<file path="src/rtl/fret_scanner_pkg.sv">
// Shared types and widths for the fret scanner: luma width, lane state
// encoding, debounce/strum counter widths and the RGB-to-luma helper.
package fret_scanner_pkg;

  localparam int LUMA_W   = 10;
  localparam int SMOOTH_W = 4;
  localparam int STRUM_W  = 4;

  typedef enum logic {
    LANE_RELEASED = 1'b0,
    LANE_PRESSED  = 1'b1
  } laneStateT;

  // R+G+B tops out at 765, so 10 bits never overflow.
  function automatic logic [LUMA_W-1:0] rgbLuma(input logic [23:0] rgb);
    return {2'b00, rgb[23:16]} + {2'b00, rgb[15:8]} + {2'b00, rgb[7:0]};
  endfunction

endpackage

</file>
<file path="src/rtl/fret_lane.sv">
// One detection lane: point sampling, press/release hysteresis and frame-rate
// debounce. FRET_SCANNER_CAPTURE_EN adds a last-sampled-luma register.
module fret_lane
  import fret_scanner_pkg::*;
#(
  parameter int X_W = 11,
  parameter int Y_W = 10
) (
  input  logic                CLK,
  input  logic                RST_N,
  input  logic                enable,
  input  logic                boundary,
  input  logic                sampleEn,
  input  logic [X_W-1:0]      colCnt,
  input  logic [Y_W-1:0]      lineCnt,
  input  logic [X_W-1:0]      laneX,
  input  logic [Y_W-1:0]      laneY,
  input  logic [23:0]         rgbPixel,
  input  logic [LUMA_W-1:0]   trigOn,
  input  logic [LUMA_W-1:0]   trigOff,
  input  logic [SMOOTH_W-1:0] smoothingVal,
  output logic                laneState,
  output logic                pressRise
`ifdef FRET_SCANNER_CAPTURE_EN
  ,
  output logic [LUMA_W-1:0]   sampleLuma
`endif
);

  laneStateT           state, stateNext;
  logic [SMOOTH_W-1:0] cnt, cntNext;
  logic                cand, candNext;
  logic                sampled, sampledNext;
  logic                hit;
  logic [LUMA_W-1:0]   luma;

  assign hit       = enable && sampleEn && (colCnt == laneX) && (lineCnt == laneY);
  assign luma      = rgbLuma(rgbPixel);
  assign laneState = (state == LANE_PRESSED);

  always_ff @(posedge CLK or negedge RST_N) begin
    if (!RST_N) begin
      state   <= LANE_RELEASED;
      cnt     <= '0;
      cand    <= 1'b0;
      sampled <= 1'b0;
    end else begin
      state   <= stateNext;
      cnt     <= cntNext;
      cand    <= candNext;
      sampled <= sampledNext;
    end
  end

  // Candidate is re-evaluated on every hit so only the last sample of a frame counts.
  always_comb begin
    stateNext   = state;
    cntNext     = cnt;
    candNext    = cand;
    sampledNext = sampled;
    pressRise   = 1'b0;
    if (!enable) begin
      stateNext   = LANE_RELEASED;
      cntNext     = '0;
      candNext    = 1'b0;
      sampledNext = 1'b0;
    end else if (boundary) begin
      if (sampled && cand) begin
        if (cnt >= smoothingVal) begin
          stateNext = (state == LANE_RELEASED) ? LANE_PRESSED : LANE_RELEASED;
          cntNext   = '0;
          pressRise = (state == LANE_RELEASED);
        end else if (cnt != '1) begin
          cntNext = cnt + 1'b1;
        end
      end else begin
        cntNext = '0;
      end
      candNext    = 1'b0;
      sampledNext = 1'b0;
    end else if (hit) begin
      sampledNext = 1'b1;
      candNext    = (state == LANE_RELEASED) ? (luma >= trigOn) : (luma <= trigOff);
    end
  end

`ifdef FRET_SCANNER_CAPTURE_EN
  always_ff @(posedge CLK or negedge RST_N) begin
    if (!RST_N)   sampleLuma <= '0;
    else if (hit) sampleLuma <= luma;
  end
`endif

endmodule

</file>
<file path="src/rtl/fret_scanner.sv">
// Video-timing driven fret detector: column/line counters, per-lane detection
// and frame-granular strum pulse. Optional FRET_SCANNER_CAPTURE_EN adds sample_luma.
module fret_scanner
  import fret_scanner_pkg::*;
#(
  parameter int NUM_LANES = 5,
  parameter int X_W       = 11,
  parameter int Y_W       = 10
) (
  input  logic                        CLK,
  input  logic                        RST_N,
  input  logic                        enable,
  input  logic                        vsync,
  input  logic                        hsync,
  input  logic                        vde,
  input  logic [23:0]                 rgb_pixel,
  input  logic [NUM_LANES*X_W-1:0]    lane_x,
  input  logic [NUM_LANES*Y_W-1:0]    lane_y,
  input  logic [NUM_LANES*LUMA_W-1:0] trig_on,
  input  logic [NUM_LANES*LUMA_W-1:0] trig_off,
  input  logic [SMOOTH_W-1:0]         smoothing_val,
  input  logic [STRUM_W-1:0]          strum_time,
  output logic [NUM_LANES-1:0]        press,
  output logic                        strum,
  output logic                        frame_tick
`ifdef FRET_SCANNER_CAPTURE_EN
  ,
  output logic [NUM_LANES*LUMA_W-1:0] sample_luma
`endif
);

  logic                 vsyncQ, hsyncQ;
  logic                 vsyncRise, hsyncRise;
  logic [X_W-1:0]       colCnt;
  logic [Y_W-1:0]       lineCnt;
  logic                 lineHasVde;
  logic                 frameValid;
  logic [STRUM_W-1:0]   strumCnt;
  logic [NUM_LANES-1:0] pressRise;

  assign vsyncRise = vsync && !vsyncQ;
  assign hsyncRise = hsync && !hsyncQ;
  assign strum     = (strumCnt != '0);

  // frameValid blocks sampling after reset until the line count is trustworthy.
  always_ff @(posedge CLK or negedge RST_N) begin
    if (!RST_N) begin
      vsyncQ     <= 1'b0;
      hsyncQ     <= 1'b0;
      frame_tick <= 1'b0;
      colCnt     <= '0;
      lineCnt    <= '0;
      lineHasVde <= 1'b0;
      frameValid <= 1'b0;
    end else begin
      vsyncQ     <= vsync;
      hsyncQ     <= hsync;
      frame_tick <= vsyncRise;
      if (hsyncRise)                colCnt <= '0;
      else if (vde && colCnt != '1) colCnt <= colCnt + 1'b1;
      if (vsyncRise) begin
        lineCnt    <= '0;
        lineHasVde <= vde;
        frameValid <= 1'b1;
      end else if (hsyncRise) begin
        if (lineHasVde && lineCnt != '1) lineCnt <= lineCnt + 1'b1;
        lineHasVde <= vde;
      end else if (vde) begin
        lineHasVde <= 1'b1;
      end
    end
  end

  // A new press reloads the counter, so overlapping presses extend the pulse without a gap.
  always_ff @(posedge CLK or negedge RST_N) begin
    if (!RST_N) begin
      strumCnt <= '0;
    end else if (!enable) begin
      strumCnt <= '0;
    end else if (vsyncRise) begin
      if (|pressRise)           strumCnt <= (strum_time == '0) ? STRUM_W'(1) : strum_time;
      else if (strumCnt != '0) strumCnt <= strumCnt - 1'b1;
    end
  end

  for (genvar i = 0; i < NUM_LANES; i++) begin : gLane
    fret_lane #(
      .X_W(X_W),
      .Y_W(Y_W)
    ) uLane (
      .CLK         (CLK),
      .RST_N       (RST_N),
      .enable      (enable),
      .boundary    (vsyncRise),
      .sampleEn    (vde && frameValid),
      .colCnt      (colCnt),
      .lineCnt     (lineCnt),
      .laneX       (lane_x[i*X_W +: X_W]),
      .laneY       (lane_y[i*Y_W +: Y_W]),
      .rgbPixel    (rgb_pixel),
      .trigOn      (trig_on[i*LUMA_W +: LUMA_W]),
      .trigOff     (trig_off[i*LUMA_W +: LUMA_W]),
      .smoothingVal(smoothing_val),
      .laneState   (press[i]),
      .pressRise   (pressRise[i])
`ifdef FRET_SCANNER_CAPTURE_EN
      ,
      .sampleLuma  (sample_luma[i*LUMA_W +: LUMA_W])
`endif
    );
  end

endmodule

</file>
<file path="config.mk">
export PLATFORM = asap7
export DESIGN_NAME = fret_scanner
export DESIGN_NICKNAME = d
export VERILOG_FILES = /design/src/rtl/fret_scanner_pkg.sv /design/src/rtl/fret_lane.sv /design/src/rtl/fret_scanner.sv
export SDC_FILE = /design/constraint.sdc
export NUM_CORES = 1
export LEC_CHECK = 0
export ABC_AREA = 1
export BUFFER_PORTS_ARGS = -buffer_cell BUFx2_ASAP7_75t_R
export CORE_UTILIZATION = 40
export CORNER = TC
export CTS_CLUSTER_DIAMETER = 8
export DETAILED_ROUTE_END_ITERATION = 10
export GPL_ROUTABILITY_DRIVEN = 1
export PLACE_DENSITY = 0.64
export SETUP_SLACK_MARGIN = 5.0
export SLEW_MARGIN = 20
export SYNTH_ARGS = -nofsm -noshare
export SYNTH_HDL_FRONTEND = slang
export SYNTH_SLANG_ARGS = --single-unit
</file>
<file path="constraint.sdc">
# times in ps, capacitances in fF
create_clock -name CLK -period 590 [get_ports CLK]
set_input_delay 59 -clock CLK [delete_from_list [all_inputs] [get_ports CLK]]
set_output_delay 59 -clock CLK [all_outputs]
set_load 2 [all_outputs]
</file>
* Word-level counts from Yosys, hierarchy flattened
Index checks and enable logic that the tools add are counted.
** Operators by class
- Bitwise operators :: 5
- Order comparisons :: 15
- Muxes and demuxes :: 118
- Add/subtract/negate cells :: 10
- Reductions and logical operators :: 42
- Equal/unequal tests :: 39
** Operator list (number)
- 4-bit 2-to-1 mux :: 30
- 1-bit 2-to-1 mux :: 83
- 11-bit equality test :: 5
- 10-bit equality test :: 5
- 10-bit >= comparator :: 5
- 10-bit less-or-equal comparator :: 5
- 4-bit inequality test (second input constant) :: 10
- 10-bit 2-to-1 mux :: 3
- 11-bit 2-to-1 mux :: 2
- 2-bit by 1-bit inequality test with 1-bit output (second input constant) :: 11
- 1-bit logical AND :: 21
- 4-bit by 1-bit adder with 4-bit output (second input constant) :: 5
- 4-bit >= comparator :: 5
- 3-bit by 1-bit inequality test with 1-bit output (second input constant) :: 6
- 3-bit AND reduction :: 5
- 2-bit AND reduction :: 7
- 11-bit by 1-bit adder with 11-bit output (second input constant) :: 1
- 11-bit inequality test (second input constant) :: 1
- 10-bit by 1-bit adder with 10-bit output (second input constant) :: 1
- 10-bit by 8-bit adder with 10-bit output :: 1
- 10-bit inequality test (second input constant) :: 1
- 8-bit by 8-bit adder with 9-bit output :: 1
- 2-bit nonzero test :: 3
- 1-bit NOT :: 5
- other kinds (6) :: 7
** Word-level totals
- Bits of input ports :: 243
- Logic and storage cells :: 257
- Output and inout port bits :: 7
- Bits in registers :: 65

* Depth between registers and ports, before layout
Gate-level depths: netlist (run 1).
- Depth after elaboration :: 9
- Depth in mapped cells :: 21
- Gate-level depth less buffers :: 20

* Hierarchy
Synthesis (run 1) repeated with hierarchy kept, for this count alone.
** Unflattened totals
- Cells, all modules :: 1538
- Area total of the unflattened synthesis :: 177.380 µm²
** Modules (own cells, without submodules)
- fret_lane :: instances 5, area each 29.758 µm², cells each 265, seq. area each 2.654 µm²
- fret_scanner :: instances 1, area each 28.591 µm², cells each 213, seq. area each 11.372 µm²

* Least setup slack after synthesis (run 1)
No wires, ideal clock.
- Kind :: input to register
- Start point :: input port rgb_pixel[8]
- End point :: register gLane[4].uLane.cand
- Arrival :: 554.4 ps
- Stages :: 16
- Path buffers :: 0
- Path slack :: 12.2 ps
- Library setup time :: 23.4 ps
- Data required time :: 566.6 ps
- Path through :: AND2x2 FAx1 FAx1 INVx1 FAx1 FAx1 INVx1 AO22x1 OAI22x1 MAJx2 MAJx2 AOI21x1 OAI21x1 OAI21x1 NAND3x1 OAI21x1
** Between the ends
- Cells in the longest elaborated chain, start to end :: 7
- Elaborated cells between the ends (all ways) :: 8
- Those cells by class :: add/sub (2); order compare (2); mux (4)
** Ends and longest elaborated chain
- from (decl) :: RTL line fret_scanner.sv:16 : input logic [23:0] rgb_pixel,
- 8-bit by 8-bit adder with 9-bit output * :: RTL line fret_scanner_pkg.sv:16 : return {2'b00, rgb[23:16]} + {2'b00, rgb[15:8]} + {2'b00, rgb[7:0]};
- 10-bit by 8-bit adder with 10-bit output * :: RTL line fret_scanner_pkg.sv:16
- 10-bit >= comparator or 10-bit less-or-equal comparator (tied branches) :: RTL line fret_lane.sv:83 : candNext = (state == LANE_RELEASED) ? (luma >= trigOn) : (luma <= trigOff);
- 1-bit 2-to-1 mux * :: RTL line fret_lane.sv:83
- 1-bit 2-to-1 mux * :: RTL line fret_lane.sv:81 : end else if (hit) begin
- 1-bit 2-to-1 mux * :: RTL line fret_lane.sv:67 : end else if (boundary) begin
- 1-bit 2-to-1 mux * :: RTL line fret_lane.sv:62 : if (!enable) begin
- to (signal assigned) :: RTL line fret_lane.sv:50 : cand <= candNext;
- to (decl) :: RTL line fret_lane.sv:32 : logic cand, candNext;
Mark *: on every way between the ends. The rest lies on a longest branch, timed or not. The select of a mux whose other input is x is not followed.
A chain may end at the register's enable or synchronous reset.

* Worst setup path after layout (run 1)
- Start point :: input port rgb_pixel[8]
- End point :: register gLane[2].uLane.cand
** Between the ends
- Cells in the longest elaborated chain, start to end :: 7
- Elaborated cells between the ends (all ways) :: 8
- Those cells by class :: add/sub (2); order compare (2); mux (4)
** Ends and longest elaborated chain (RTL line)
- 8-bit by 8-bit adder with 9-bit output * :: fret_scanner_pkg.sv:16
- 10-bit by 8-bit adder with 10-bit output * :: fret_scanner_pkg.sv:16
- 10-bit >= comparator or 10-bit less-or-equal comparator (tied branches) :: fret_lane.sv:83
- 1-bit 2-to-1 mux * :: fret_lane.sv:83
- 1-bit 2-to-1 mux * :: fret_lane.sv:81
- 1-bit 2-to-1 mux * :: fret_lane.sv:67
- 1-bit 2-to-1 mux * :: fret_lane.sv:62
- to (signal assigned) :: fret_lane.sv:50
- to (decl) :: fret_lane.sv:32
Marked as above.

==> run_results.csv, run 1 <==
group,metric,value,unit
outcome,status,"complete, no violations",
die,coreArea,319,sq um
cells_and_area,final_common_cell,"BUFx2",
clock_network,clockBufferDepth,2,
power_and_ir_drop,power_density,3880,nW/um^2
synthesis,yosysWarnings,1,
synthesis,synth_xor_xnor_area_share,14.8,%
min_path,hold_path_class,"input port to asynchronous set/reset pin",
synthesis,syn_area,129,sq um
cells_and_area,antenna_cells,0,
placement,gp_congestion,0.614,
die,die-area,398,sq um
cells_and_area,area.sequential,24.6,sq um
global_route,track_usage,10.3,%
cells_and_area,drive_above_1_share,37.6,%
clock_network,path_clk_slew,24,ps
timing,timing.final.crit_share,91.6,%
global_route,grt_pass1_vias,10421,
clock_network,cts_inserted_buffers,9,
timing,finalSetupViolCount,0,
worst_setup_path,start_kind,"input port",
global_route,grt_first_pass_wirelength,5.10,mm
clock_network,clk_latency,66,ps
timing,skew,5.03,ps
worst_setup_path,worstPathRequired,637,ps
job,maxCapViolations,0,
clock_network,cts_tree,"done",
cells_and_area,fillers,1861,
die,num_rows,66,
worst_setup_path,worst-path-max-fanout,9,
power_and_ir_drop,irDropWorstVdd,1.30,mV
synthesis,synth_compound_area_share,25.6,%
worst_setup_path,reg2reg_slack,127,ps
detailed_routing,initialDrtViolationCount,144,
synthesis,yosysSeqAreaShare,19.1,%
synthesis,synth_comb_area_leader,"simple AND/OR/NAND/NOR gates",
detailed_routing,drcViolationCount,0,
placement,hpwlAfterDp,2.91,mm
timing,rsz0062_at_grt,"no",
detailed_routing,wl_per_cell,2.17,um
die,start_util,40.4,%
synthesis,syn_avg_cell_area,0.118,sq um
cells_and_area,area_growth,20.2,%
timing,max_freq,1.85,GHz
global_route,grt_max_degree,35,
worst_setup_path,reg2reg_depth,15,
die,die_y,19.9,um
die,dieWidth,19.9,um
clock_network,cts_root_buffer,"BUFx4",
clock_network,htree_levels,3,
timing,drv_slew,0,
worst_setup_path,cp.arrival,587,ps
detailed_routing,wl,3.34,mm
clock_network,cts_sinks,65,
timing,max_slew_margin,44.4,%
worst_setup_path,endpoint_kind,"flip-flop",
synthesis,synth-simple-area-share,30.2,%
detailed_routing,drt-pass1-iter-count,5,
clock_network,postCtsSetupBuffers,0,
cells_and_area,final_cell_mix,"BUFx2, INVx1, NAND2x1",
synthesis,netlist_instances,1090,
global_route,grt-ovfl-total,0,
detailed_routing,final_antenna_net_count,0,
timing,setup_tns,0,ps
placement,port_buffers,249,
timing,worst_pin_slew,178,ps
synthesis,synthArstFlopShare,100,%
timing,hold_viol,0,
synthesis,post_synth_num_cell_types,44,
synthesis,ys.flop_type,"DFFASRHQNx1",
detailed_routing,via_per_inst,7.01,
synthesis,synth-seq-cells,65,
synthesis,synth_adder_area_share,1.65,%
worst_setup_path,r2r-end,"lineCnt[5]$_DFFE_PN0P_",
cells_and_area,finalNetCount,1648,
worst_setup_path,r2r-start,"lineCnt[1]$_DFFE_PN0P_",
timing,period_needed,540,ps
cells_and_area,utilization,48.6,%
die,io_pins,250,
cells_and_area,multi_input_area,92.9,sq um
power_and_ir_drop,p_leak,0.106,uW
timing,whs,9.42,ps
detailed_routing,via_count,10781,
worst_setup_path,critPathKind,"input port to flip-flop",
through the flow:
step	std cells	power (uW)	cell area (sq um)	setup WS (ps)
6_report	1538	601	155	49.8
2_1_floorplan	1154	425	132	12.2
4_1_cts	1538	603	155	49.1
5_1_grt	1538	627	155	16.4
3_5_place_dp	1520	508	152	-21.3
3_3_place_gp	1520	505	152	-14.1
power by group:
part | switching, uW | internal, uW
Sequential | 7.79 | 88.2
Combinational | 222 | 186
Clock | 56.9 | 39.2
sequential cells by signal, indices dropped and copies added (netlist names):
register / count
colCnt: 11
frame_tick: 1
frameValid: 1
gLane.uLane.cand: 5
gLane.uLane.cnt: 20
hsyncQ: 1
gLane.uLane.laneState: 5
lineHasVde: 1
vsyncQ: 1
lineCnt: 10
strumCnt: 4
gLane.uLane.sampled: 5
cells by family after synthesis:
kind of cell | after synthesis
compound gates | 274
xor+xnor | 119
fa+ha+maj | 14
buf+inv | 209
flops | 65
other cells | 1
simple gates | 408
routing by layer:
layer | vias to the layer above | GRT usage [%] | wire [um]
M1 | 4195 | - | -
M2 | 5718 | 21.5 | 1130
M3 | 631 | 21.6 | 1630
M4 | 237 | 2.95 | 314
M5 | 0 | 3.79 | 259
M6 | 0 | 0 | 0
M7 | - | 0 | 0
critical path, cell delays in order:
cell and delay, ps:
BUFx2 17, AND2x2 24, FAx1 67, FAx1 38, INVx1 19, FAx1 43
FAx1 44, INVx1 25, AOI21x1 16, OAI21x1 22, NAND3x1 19, AOI21x1 46
NOR2x1 34, NAND2x1 24, NAND3x1 23, INVx2 12, NAND2x1 10, OAI21x1 14
OAI21x1 15, NAND2x2 11
Yosys cell counts (2+ instances only):
| cell type | instances | area [sq um] |
|---|---|---|
| AND2x2 | 46 | 4.02 |
| AND3x1 | 45 | 3.94 |
| AND4x1 | 2 | 0.204 |
| AND5x1 | 3 | 0.350 |
| AO21x1 | 44 | 3.85 |
| AO221x1 | 2 | 0.292 |
| AO22x1 | 34 | 4.46 |
| AO32x1 | 2 | 0.233 |
| AOI211x1 | 2 | 0.350 |
| AOI21x1 | 53 | 6.18 |
| AOI221x1 | 5 | 1.02 |
| AOI22x1 | 10 | 1.46 |
| BUFx2 | 38 | 2.77 |
| BUFx3 | 3 | 0.262 |
| BUFx6f | 4 | 0.583 |
| DFFASRHQNx1 | 65 | 24.6 |
| FAx1 | 4 | 0.816 |
| INVx1 | 157 | 6.87 |
| INVx2 | 4 | 0.233 |
| INVx3 | 2 | 0.146 |
| MAJx2 | 10 | 1.31 |
| NAND2x1 | 112 | 9.80 |
| NAND2x2 | 3 | 0.437 |
| NAND3x1 | 18 | 2.89 |
| NOR2x1 | 97 | 8.49 |
| NOR2x2 | 2 | 0.292 |
| NOR3x1 | 7 | 1.12 |
| OA211x2 | 9 | 1.05 |
| OA21x2 | 18 | 1.84 |
| OA221x2 | 4 | 0.933 |
| OA22x2 | 5 | 0.729 |
| OAI21x1 | 70 | 8.16 |
| OAI22x1 | 15 | 2.19 |
| OR2x2 | 6 | 0.525 |
| OR3x1 | 30 | 2.62 |
| OR4x1 | 25 | 2.55 |
| OR5x1 | 10 | 1.17 |
| XNOR2x2 | 75 | 12.0 |
| XOR2x2 | 44 | 7.06 |
cell type report:
cell class	count	share of cell area, %
multi-input combinational	815	60.1
sequential	65	15.9
timing repair buffer	282	13.6
inverter	163	4.68
tap	132	2.49
tie	65	1.84
clock buffer	10	0.707
clock inverter	6	0.660
worst max-delay path by stage:
| stage | from | end | slack (ps) | cells past startpoint |
|---|---|---|---|---|
| after floorplan | rgb_pixel[8] | gLane[4].uLane.cand$_DFFE_PN0P_ | 12 | 16 |
| final | rgb_pixel[8] | gLane[2].uLane.cand$_DFFE_PN0P_ | 50 | 20 |
| after global routing | rgb_pixel[8] | gLane[0].uLane.cand$_DFFE_PN0P_ | 16 | 20 |
| after global placement | rgb_pixel[8] | gLane[0].uLane.cand$_DFFE_PN0P_ | -14 | 20 |
| after detailed placement | rgb_pixel[8] | gLane[0].uLane.cand$_DFFE_PN0P_ | -21 | 20 |
| after CTS | rgb_pixel[8] | gLane[0].uLane.cand$_DFFE_PN0P_ | 49 | 20 |
what timing repair did:
action / CTS / global route
resized for setup: 0 / 0
hold buffers: 2 / 0
hold endpoints to repair: 2 / 0
(Power assumes the default switching activity.)
==> run 2, diff against run 1 <==
--- a/config.mk
+++ b/config.mk
@@ -7,12 +7,12 @@
 export LEC_CHECK = 0
 export ABC_AREA = 1
 export BUFFER_PORTS_ARGS = -buffer_cell BUFx2_ASAP7_75t_R
-export CORE_UTILIZATION = 40
+export CORE_UTILIZATION = 45
 export CORNER = TC
 export CTS_CLUSTER_DIAMETER = 8
 export DETAILED_ROUTE_END_ITERATION = 10
 export GPL_ROUTABILITY_DRIVEN = 1
-export PLACE_DENSITY = 0.64
+export PLACE_DENSITY = 0.71
 export SETUP_SLACK_MARGIN = 5.0
 export SLEW_MARGIN = 20
 export SYNTH_ARGS = -nofsm -noshare
==> run 2 against run 1 <==
Clock-buffer cell count is 4 higher. Clock power is 4% higher. Clock skew is 0.74 ps lower. Cell count is 0.85% lower. Worst hold slack worse by 5.5 ps. Routed wire length is 2.5% lower. Critical path depth stayed put. Global-route usage is 0.76 points higher. First-iteration DRC count is 31% lower. Largest cell class unchanged.
==> run_results.csv, run 2 (synthesized netlist as in run 1, its figures left out) <==
group,metric,value,unit
timing,period_needed,542,ps
global_route,grt_first_pass_wirelength,5.02,mm
timing,max_slew_margin,54.3,%
clock_network,clk_latency,63,ps
worst_setup_path,cp.arrival,585,ps
clock_network,cts_resized,0,
timing,rsz0062_at_grt,"no",
cells_and_area,top_regs,"gLane.uLane.cnt x20, colCnt x11, lineCnt x10",
worst_setup_path,start_kind,"input port",
clock_network,htree_levels,3,
timing,whs,3.94,ps
die,io_pins,250,
timing,finalSetupViolCount,0,
power_and_ir_drop,irDropWorstVdd,1.37,mV
global_route,grt_pass1_vias,10253,
detailed_routing,wl_m2,1.10,mm
cells_and_area,largest_reg_flops,20,
timing,worst_pin_slew,146,ps
timing,hold_viol,0,
timing,max_freq,1.85,GHz
die,dieWidth,18.9,um
detailed_routing,final_antenna_net_count,0,
cells_and_area,fillers,1614,
clock_network,hold_buffers,2,
detailed_routing,via_count,10689,
die,coreArea,282,sq um
global_route,grt_use_m3,22.4,%
cells_and_area,regMostFlops,"gLane.uLane.cnt",
cells_and_area,antenna_cells,0,
clock_network,cts_root_buffer,"BUFx4",
worst_setup_path,critPathKind,"input port to flip-flop",
detailed_routing,initialDrtViolationCount,99,
power_and_ir_drop,p_leak,0.107,uW
global_route,m4_usage,3.90,%
worst_setup_path,worst-path-max-fanout,9,
detailed_routing,drt-pass1-iter-count,6,
detailed_routing,wl_m4,332,um
die,die-area,358,sq um
global_route,grt-ovfl-total,0,
detailed_routing,wl,3.26,mm
timing,timing.final.crit_share,91.8,%
die,die_y,18.9,um
outcome,status,"complete, no violations",
timing,skew,4.29,ps
power_and_ir_drop,power_density,3920,nW/um^2
timing,setup_tns,0,ps
cells_and_area,multi_input_area,92.9,sq um
detailed_routing,via_per_inst,7.01,
min_path,hold_path_class,"input port to asynchronous set/reset pin",
cells_and_area,area.sequential,24.6,sq um
clock_network,cts_inserted_buffers,9,
cells_and_area,finalNetCount,1644,
cells_and_area,area_growth,19.7,%
clock_network,path_clk_slew,21,ps
placement,hpwlAfterDp,2.85,mm
global_route,top_usage_layer,"M2",
timing,drv_slew,0,
clock_network,postCtsSetupBuffers,0,
die,start_util,45.7,%
cells_and_area,final_common_cell,"BUFx2",
global_route,grt_max_degree,47,
cells_and_area,final_cell_mix,"BUFx2, INVx1, NAND2x1",
placement,gp_congestion,0.602,
clock_network,cts_sinks,65,
detailed_routing,wl_m3,1.58,mm
die,num_rows,62,
detailed_routing,wl_per_cell,2.14,um
job,maxCapViolations,0,
placement,port_buffers,249,
cells_and_area,drive_above_1_share,37.4,%
worst_setup_path,worstPathRequired,633,ps
worst_setup_path,endpoint_kind,"flip-flop",
global_route,grt_use_m2,22.6,%
detailed_routing,drcViolationCount,0,
clock_network,cts_tree,"done",
clock_network,clockBufferDepth,2,
global_route,track_usage,11.0,%
==> run 2: layout make-up <==
type	instances	area share (%)
multi-input cells	815	60.3
flip-flops and latches	65	16.0
repair buffers	278	13.6
inverters	163	4.70
well taps	124	2.35
tie cells	65	1.85
clock buffers	14	1.14
clock inverters	1	0.0473
==> run 2: final timing paths <==
kind | endpoint | from | cells after the start | slack (ps)
setup reg to reg | lineCnt[5]$_DFFE_PN0P_ | lineCnt[1]$_DFFE_PN0P_ | 15 | 130
max in group asynchronous | colCnt[0]$_DFFE_PN0P_ | RST_N | 2 | 466
hold / removal | lineCnt[3]$_DFFE_PN0P_ | RST_N | 1 | 4
setup / recovery | gLane[0].uLane.cand$_DFFE_PN0P_ | rgb_pixel[8] | 20 | 48
min in group CLK | hsyncQ$_DFF_PN0_ | hsync | 2 | 14
hold reg to reg | gLane[1].uLane.sampled$_DFFE_PN0P_ | gLane[1].uLane.sampled$_DFFE_PN0P_ | 1 | 61
==> run 2: worst max-delay path: stages <==
cell and delay, ps:
BUFx2 16, AND2x2 24, FAx1 70, FAx1 38
INVx1 19, FAx1 43, FAx1 40, INVx1 23
AOI21x1 17, OAI21x1 22, NAND3x1 18, AOI21x1 47
NOR2x1 34, NAND2x1 24, NAND3x1 22, INVx2 12
NAND2x1 10, OAI21x1 13, NOR2x1 15, OAI21x1 13
==> run 2: routing by layer <==
metal  part of all wire [%]  vias to the layer above
M7                        0                        -
M1                        -                     4186
M4                       10                      202
M6                        0                        0
M2                       34                     5655
M5                      7.5                        0
M3                       48                      646
==> run 2: through the flow <==
stage                     total power (uW)  cells  util (%)  instance area (sq um)  worst slack [ps]
final                                  604   1525      54.6                    154              48.1
after CTS                              607   1525      54.6                    154              45.3
after global placement                 504   1508      53.9                    152             -7.52
after floorplan                        425   1154         -                    132              12.2
after detailed placement               507   1508      53.9                    152             -23.7
after global routing                   630   1525      54.6                    154              18.8
==> run 2: power breakdown <==
part / internal, uW / switching, uW / total (uW)
Combinational: 187 / 221 / 408
Sequential: 88.4 / 7.86 / 96.2
Clock: 55.0 / 45.0 / 100
Total: 330 / 274 / 604
